<file path="src/rtl/mc_ctrl.sv">
// mc_ctrl: multi-cycle control unit for the MIPS-lite CPU.
// A Moore FSM walks each instruction through FETCH/DECODE/EXE/MEM/WB and drives
// every datapath select and write enable from the current state and the IR.
module mc_ctrl (
  input  logic        clk,
  input  logic        reset,
  input  logic [31:0] instr,
  input  logic        zero,
  output logic        PCWr,
  output logic        IRWr,
  output logic [1:0]  NPCOp,
  output logic        RegWr,
  output logic [1:0]  RegDst,
  output logic [1:0]  WDSel,
  output logic        ALUSrc,
  output logic [1:0]  ALUOp,
  output logic        MemWr,
  output logic [1:0]  EOp,
  output logic        done,
  output logic [2:0]  state
);

  typedef enum logic [2:0] {
    StFetch  = 3'd0,
    StDecode = 3'd1,
    StExe    = 3'd2,
    StMem    = 3'd3,
    StWb     = 3'd4
  } state_e;

  state_e state_q, state_d;

  // Instruction decode
  logic [5:0] op, funct;
  logic       is_rtype, is_addu, is_subu, is_jr, is_ori, is_lui;
  logic       is_lw, is_sw, is_beq, is_j, is_jal, is_unsup;
  logic       unused_instr;

  assign op       = instr[31:26];
  assign funct    = instr[5:0];
  assign is_rtype = (op == 6'b000000);
  assign is_addu  = is_rtype && (funct == 6'b100001);
  assign is_subu  = is_rtype && (funct == 6'b100011);
  assign is_jr    = is_rtype && (funct == 6'b001000);
  assign is_ori   = (op == 6'b001101);
  assign is_lui   = (op == 6'b001111);
  assign is_lw    = (op == 6'b100011);
  assign is_sw    = (op == 6'b101011);
  assign is_beq   = (op == 6'b000100);
  assign is_j     = (op == 6'b000010);
  assign is_jal   = (op == 6'b000011);
  assign is_unsup = !(is_addu || is_subu || is_jr || is_ori || is_lui ||
                      is_lw || is_sw || is_beq || is_j || is_jal);

  // Register, immediate and shamt fields are datapath concerns only.
  assign unused_instr = ^instr[25:6];

  // State register; reset returns to FETCH immediately.
  always_ff @(posedge clk or posedge reset) begin
    if (reset) begin
      state_q <= StFetch;
    end else begin
      state_q <= state_d;
    end
  end

  // Next-state selection: short instructions leave from DECODE, beq from EXE,
  // sw from MEM, everything else from WB.
  always_comb begin
    state_d = StFetch;
    case (state_q)
      StFetch:  state_d = StDecode;
      StDecode: begin
        if (is_j || is_jal || is_jr || is_unsup) begin
          state_d = StFetch;
        end else begin
          state_d = StExe;
        end
      end
      StExe: begin
        if (is_lw || is_sw) begin
          state_d = StMem;
        end else if (is_beq) begin
          state_d = StFetch;
        end else begin
          state_d = StWb;
        end
      end
      StMem:    state_d = is_lw ? StWb : StFetch;
      StWb:     state_d = StFetch;
      default:  state_d = StFetch;
    endcase
  end

  // Outputs: selects held for the whole instruction after FETCH, enables per state,
  // and reset overrides everything to zero.
  always_comb begin
    PCWr   = 1'b0;
    IRWr   = 1'b0;
    RegWr  = 1'b0;
    MemWr  = 1'b0;
    done   = 1'b0;
    NPCOp  = 2'b00;
    RegDst = 2'b00;
    WDSel  = 2'b00;
    ALUSrc = 1'b0;
    ALUOp  = 2'b00;
    EOp    = 2'b00;

    if (!reset && (state_q inside {StDecode, StExe, StMem, StWb})) begin
      if (is_addu || is_subu) RegDst = 2'b01;
      if (is_jal)             RegDst = 2'b10;
      if (is_lw)              WDSel  = 2'b01;
      if (is_jal)             WDSel  = 2'b10;
      if (is_ori || is_lui || is_lw || is_sw) ALUSrc = 1'b1;
      if (is_subu || is_beq)  ALUOp  = 2'b01;
      if (is_ori || is_lui)   ALUOp  = 2'b10;
      if (is_ori)             EOp    = 2'b01;
      if (is_lui)             EOp    = 2'b10;
      if (is_beq)             EOp    = 2'b11;
      if (is_beq)             NPCOp  = 2'b01;
      if (is_j || is_jal)     NPCOp  = 2'b10;
      if (is_jr)              NPCOp  = 2'b11;
    end

    case (state_q)
      StFetch: begin
        IRWr = 1'b1;
        PCWr = 1'b1;
      end
      StDecode: begin
        if (is_j || is_jal || is_jr) PCWr = 1'b1;
        if (is_jal)                  RegWr = 1'b1;
        if (is_j || is_jal || is_jr || is_unsup) done = 1'b1;
      end
      StExe: begin
        if (is_beq) begin
          PCWr = zero;
          done = 1'b1;
        end
      end
      StMem: begin
        if (is_sw) begin
          MemWr = 1'b1;
          done  = 1'b1;
        end
      end
      StWb: begin
        RegWr = 1'b1;
        done  = 1'b1;
      end
      default: ;
    endcase

    if (reset) begin
      PCWr  = 1'b0;
      IRWr  = 1'b0;
      RegWr = 1'b0;
      MemWr = 1'b0;
      done  = 1'b0;
    end
  end

  assign state = state_q;

endmodule

</file>
<file path="config.mk">
export PLATFORM = ihp-sg13g2
export DESIGN_NAME = mc_ctrl
export DESIGN_NICKNAME = d
export VERILOG_FILES = /design/src/rtl/mc_ctrl.sv
export SDC_FILE = /design/constraint.sdc
export NUM_CORES = 1
export LEC_CHECK = 0
export ABC_AREA = 0
export CORE_AREA = 20 20 83 86
export DETAILED_ROUTE_END_ITERATION = 12
export DIE_AREA = 0 0 103 106
export DONT_BUFFER_PORTS = 1
export GPL_ROUTABILITY_DRIVEN = 0
export PLACE_DENSITY_LB_ADDON = 0.08
export SLEW_MARGIN = 10
export SYNTH_ARGS = -nofsm -noshare
export SYNTH_HDL_FRONTEND = slang
export SYNTH_SLANG_ARGS = --single-unit
</file>
<file path="constraint.sdc">
create_clock -name clk -period 1.3 [get_ports clk]
set_input_delay 0.26 -clock clk [delete_from_list [all_inputs] [get_ports clk]]
set_output_delay 0.26 -clock clk [all_outputs]
set_load 0.05 [all_outputs]
</file>
==> results.md, run 1 <==
- FILL cells: 265
- Status: finished with violations
- Final setup margin: -0.0182 ns
- Grt ovf: 0
- Share of cells above drive strength 1: 0.345
- Fin. max-slew vios: 0
- DIE WIDTH: 103 um
- Critical path depth: 6
- Post-route cell area: 1380 um^2
- Port Buffers: 0
- Syn Inst Count: 74
- Syn_nets: 109
- Max reg flops: 3
- Dpl cell area: 1250 um^2
- Peak supply drop: 0.00191 V
- Area of the mapped netlist: 880 um^2
- Worst-skew pair later-pin latency: 0.13 ns
- Final Hold Viols: 0
- Root Buffer: buf_2
- Failing checks: setup timing
- Cell Chain, Critical Path: nor4_2 > nand3_1 > or2_1 > mux2_1 > nor3_2 > buf_8
- Mapped Avg Cell Area: 11.9 um^2
- Tapcell count: 0
- RSZ-0062 raised after global routing: true
- Bufs and invs on worst path: 1
- Reg2reg path depth: 4
- CTS tree: built
- Largest net degree at the start of global routing: 8
- Clock sink total: 3
- GRT Resource Usage Total: 0.0320
- Initial antenna violation count: 0
- Register area share after synthesis: 0.167
- Routed wire length: 2660 um
- Hold Path Class: in -> reg
- CP Class: in -> out
- IO Pins: 54
- Cell depth of the worst min-delay path: 3
- Drt pass-1 iters: 2
- Crit-path max FO: 5
- Starting Density: 0.233
- Reg clk slew, reported paths: 0.03 ns
- Leak: 157 nW
- Period utilisation layout: 1.01
- Hold_ws: 0.328 ns
- Routed len/inst: 23.5 um
- Core footprint: 3770 um^2
- Setup crit start kind: input pin
- Area growth, synth to finish: 56.5%
- Achievable Freq: 759 MHz
- Vias in the first global route: 602
- #FFs+latches synth: 3
- Critical path's largest stage delay: 0.17 ns
- Clk buf depth: 2
- N_diodes: 0
- Die ar.: 10900 um^2
- Skew final: 0.000634 ns
- Vias/cell: 5.28
- Yosys warnings: 1
- Critical path arrival: 1.06 ns
- Total CTS buffers: 3
- HPWL reported at the end of detailed placement: 2320 um
- Initial DRC Count: 18
- Pwr/cell area: 422 nW/um^2
- Synth cell types: 30
- Worst-Margin Slew: 0.259 ns
- Post-layout min period: 1.32 ns
- Setup crit end kind: output port
- Rows: 16
- H-tree Lvls: 1
- Max-Cap Viols: 0
- Crit path max-delay family: simple AND/OR/NAND/NOR gates
- Worst EP required: 1.04 ns
- Die Y: 106 um
- Via count: 597
- First-pass GRT wire length: 3720 um
- CP max-delay cell: nor4_2
- Final Setup Violations: 2
- # DRC: 0
- Worst slew margin relative to its limit: 0.897
- Antenna viol nets, final: 0
- Max-fanout violation count: 0
- Layout Nets: 149
==> routing by layer <==
layer   GRT usage  wire [um]  share of wire
Metal4          0          3         0.0011
Metal2     0.0869       1510           0.57
Metal5          0          0              0
Metal3     0.0471       1140           0.43
==> worst reg2reg max path, stage delays in order, from the launching register on <==
cell and delay, ns:
dfrbpq_2 0.19, buf_1 0.13, inv_1 0.09, or4_1 0.21, o21ai_1 0.04
==> synthesized netlist by cell type, drive strengths merged <==
| cell type | number | area [um^2] |
|---|---|---|
| nor3 | 8 | 79.8 |
| and4 | 1 | 14.5 |
| nand2b | 1 | 9.07 |
| a221oi | 1 | 14.5 |
| nand2 | 5 | 39.9 |
| or4 | 2 | 29.0 |
| a22oi | 1 | 10.8 |
| mux2 | 1 | 18.1 |
| a21o | 3 | 38.1 |
| nand3b | 2 | 25.4 |
| o21ai | 2 | 18.1 |
| a21oi | 6 | 54.4 |
| nor2 | 9 | 68.9 |
| xnor2 | 1 | 14.5 |
| nor2b | 4 | 36.3 |
| nand3 | 2 | 18.1 |
| buf | 4 | 47.2 |
| and3 | 2 | 25.4 |
| inv | 5 | 27.2 |
| and2 | 2 | 18.1 |
| dfrbpq | 3 | 147 |
| nor4 | 4 | 76.2 |
| or3 | 1 | 12.7 |
| or2 | 4 | 36.3 |
==> worst paths after layout <==
path                                          from            endpoint  slack (ns)
worst max-delay path                     instr[28]               RegWr       -0.02
worst min-delay path                     instr[29]  state[2]$_DFF_PP0_        0.33
worst max register to register  state[0]$_DFF_PP0_  state[1]$_DFF_PP0_        0.51
worst min register to register  state[1]$_DFF_PP0_  state[2]$_DFF_PP0_        0.37
max in group asynchronous                    reset  state[2]$_DFF_PP0_        0.85
min in group asynchronous                    reset  state[1]$_DFF_PP0_        0.43
==> cell usage in the layout, fill, tap and decap left out <==
master,count
nor3_1,2
and3_1,2
a21oi_2,1
a21oi_1,5
mux2_1,1
buf_2,8
a22oi_1,1
or4_1,2
and2_1,2
nand3b_1,2
nand2_2,1
or3_1,1
a21o_2,2
buf_8,9
and4_1,1
a21o_1,1
nand3_1,2
nor2_1,4
nor3_2,6
nor2b_1,4
dfrbpq_2,3
xnor2_1,1
nor4_2,3
or2_1,4
buf_1,24
nor2_2,5
nand2_1,4
nor4_1,1
buf_4,1
nand2b_1,1
a221oi_1,1
inv_1,6
o21ai_1,2
==> cell type report <==
type / count / area [um^2] / area share
Multi-Input combinational cell: 62 / 719 / 0.522
Inverter: 5 / 27.2 / 0.0198
Clock buffer: 3 / 27.2 / 0.0198
Sequential cell: 3 / 152 / 0.111
Timing Repair Buffer: 39 / 446 / 0.324
Clock inverter: 1 / 5.44 / 0.00395
==> kinds of logic (layout without fill, tap and decap cells) <==
group / Yosys count / count (layout) / share of synthesized area
xor gates and xnor gates: 1 / 1 / 0.0165
DFF: 3 / 3 / 0.167
muxes: 1 / 1 / 0.0206
AOI/OAI and AO/OA: 13 / 13 / 0.155
buffers and inverters: 9 / 48 / 0.0845
and+or+nand+nor: 47 / 47 / 0.557
==> per-stage QoR <==
stage | utilization | setup WS [ns] | setup TNS (ns) | total power [mW] | instances
2_1_floorplan | - | -0.252 | -0.782 | 0.407 | 74
3_3_place_gp | 0.332 | -0.0692 | -0.102 | 0.487 | 101
3_5_place_dp | 0.332 | -0.0517 | -0.0809 | 0.486 | 101
4_1_cts | 0.349 | -0.0325 | -0.0580 | 0.568 | 108
5_1_grt | 0.365 | -0.0991 | -0.332 | 0.616 | 113
6_report | 0.365 | -0.0182 | -0.0329 | 0.581 | 113
==> repair_timing <==
action,4_1_cts,5_1_grt
hold buffers,0,0
endpoints found under the setup margin,5,10
pin swaps,5,8
setup buffers,3,6
gates resized for setup,2,6
==> where the power goes <==
group | internal [mW] | total [mW] | switching, mW
Sequential | 0.154 | 0.164 | 0.00973
Combinational | 0.129 | 0.342 | 0.212
Clock | 0.0472 | 0.0753 | 0.0279
Total | 0.330 | 0.581 | 0.250
(Power assumes the default switching activity.)
==> run 2, diff against run 1 <==
Settings changed: CTS_BUF_LIST from default to sg13g2_buf_8 sg13g2_buf_16.
==> run 2 against run 1 <==
Net effect: the flow still finishes with violations (setup timing); design area increased by 1.4%; utilization increased by 0.53 points; first-iteration DRC count decreased by 5.6%; fmax decreased by 1.1%; critical path depth unchanged; routed wire length decreased by 1.2%; sequential power about the same; worst hold slack got worse by 0.032 ns; global-route usage about the same; clock power increased to 2.8 times the previous value.
==> results.md, run 2 (same netlist as run 1, synthesis figures left out) <==
- Status: finished with violations
- Failing checks: setup timing
- Hold path start: state[1]$_DFF_PP0_
- Period utilisation layout: 1.03
- Switching power: 0.258 mW
- Fin. max-slew vios: 0
- HPWL reported at the end of detailed placement: 2320 um
- Largest net degree at the start of global routing: 8
- GRT Metal2 Usage: 0.0855
- Skew final: 0.000221 ns
- Antenna viol nets, final: 0
- First-pass GRT wire length: 3770 um
- Reg clk slew, reported paths: 0.02 ns
- Layout Nets: 146
- H-tree Lvls: 1
- Pwr/cell area: 507 nW/um^2
- Rows: 16
- Core footprint: 3770 um^2
- Leak: 155 nW
- Worst-skew pair later-pin latency: 0.12 ns
- Port Buffers: 0
- Worst slew margin relative to its limit: 0.897
- Peak supply drop: 0.00389 V
- GRT Resource Usage Total: 0.0317
- Post-layout min period: 1.33 ns
- Busiest grt layer: Metal2
- Metal3 usage: 0.0471
- Tapcell count: 0
- DIE WIDTH: 103 um
- Switch share: 0.364
- Most common library cell in the layout ignoring fill and taps: buf_1
- Total Power: 0.709 mW
- Metal3 wire len: 1140 um
- Clk buf depth: 2
- FF-to-FF Start: state[0]$_DFF_PP0_
- Worst-Margin Slew: 0.259 ns
- CP Class: in -> out
- Dpl cell area: 1250 um^2
- Reg power frac: 0.231
- RSZ-0062 raised after global routing: true
- Drt pass-1 iters: 3
- Post-route cell area: 1400 um^2
- Achievable Freq: 750 MHz
- CP startpoint: instr[29]
- Setup crit start kind: input pin
- Starting Density: 0.233
- Max-Cap Viols: 0
- Final setup margin: -0.0327 ns
- Clock sink total: 3
- Via count: 580
- Max-fanout violation count: 0
- Final Setup Violations: 2
- Die ar.: 10900 um^2
- Placed insts: 101
- Fin cells: 110
- Metal2 Wirelength: 1480 um
- Worst EP required: 1.04 ns
- Clock group share of total power: 0.300
- Global Route Metal4 Usage: 0
- Crit-path max FO: 6
- Routed wire length: 2630 um
- Max reg flops: 3
- Final Hold Viols: 0
- # DRC: 0
- Routed len/inst: 23.9 um
- Hold Path Class: reg -> reg
- Post-layout util: 0.370
- Critical path arrival: 1.07 ns
- Vias/cell: 5.27
- CTS tree: built
- Setup crit end kind: output port
- Hold-fix buffers, CTS: 0
- Initial DRC Count: 17
- Area growth, synth to finish: 58.8%
- WL Metal4: 0 um
- Total CTS buffers: 3
- N_diodes: 0
- Logic pwr share: 0.469
- IO Pins: 54
- Share of cells above drive strength 1: 0.345
- Root Buffer: buf_8
- Most frequent cells in the layout: buf_1 (22), buf_8 (12), inv_1 (6), nor3_2 (6)
- P_int: 0.450 mW
- Grt ovf: 0
- Vias in the first global route: 620
- Die Y: 106 um
- Initial antenna violation count: 0
[run 2: cell count changes in the layout (fill, tap and decap cells not counted), sizes merged]
cell  previous run  this run
buf             42        39
[run 2: through the flow]
| stage | setup slack [ns] | hold WS (ns) | TNS [ns] |
|---|---|---|---|
| 2_1_floorplan | -0.252 | 0.436 | -0.782 |
| 5_1_grt | -0.108 | 0.307 | -0.226 |
| 3_5_place_dp | -0.0517 | 0.319 | -0.0809 |
| 3_3_place_gp | -0.0692 | 0.320 | -0.102 |
| 6_report | -0.0327 | 0.296 | -0.0342 |
| 4_1_cts | -0.0325 | 0.325 | -0.0584 |
[run 2: worst paths after layout]
path                                 endpoint  slack (ns)  depth (start not counted)
setup / recovery                        RegWr       -0.03                          6
hold / removal             state[0]$_DFF_PP0_        0.30                          1
setup reg to reg           state[1]$_DFF_PP0_        0.51                          4
hold reg to reg            state[0]$_DFF_PP0_        0.30                          1
max in group asynchronous  state[2]$_DFF_PP0_        0.84                          2
min in group asynchronous  state[1]$_DFF_PP0_        0.44                          2
[run 2: power by group through the flow]
stage	clock network, mW	logic, mW	registers [mW]
floorplan	0	0.214	0.194
global placement	0	0.322	0.164
detailed placement	0	0.322	0.165
CTS	0.215	0.328	0.164
global route	0.222	0.359	0.167
finish	0.212	0.332	0.164
[run 2: area by class of cell]
| class | count | area (um^2) |
|---|---|---|
| timing repair buffer | 36 | 423 |
| sequential | 3 | 152 |
| clock inverter | 1 | 5.44 |
| inverter | 5 | 27.2 |
| fill | 268 | 2380 |
| multi-input combinational | 62 | 719 |
| clock buffer | 3 | 70.8 |
[run 2: metal layers]
| layer | vias up | share of wire |
|---|---|---|
| Metal5 | - | 0 |
| Metal4 | 0 | 0 |
| Metal3 | 0 | 0.43 |
| Metal2 | 246 | 0.56 |
| Metal1 | 334 | - |
[run 2: critical path: stages]
cell and delay [ns]:
nor4_2 0.17, nand3_1 0.16, or2_1 0.14, mux2_1 0.12, nor3_2 0.10, buf_8 0.12
[run 2: timing repair]
item                                    in CTS  in global routing
setup buffers                                5                  3
gates resized for setup                      2                  6
pin swaps                                    5                  6
endpoints found under the setup margin       5                  9
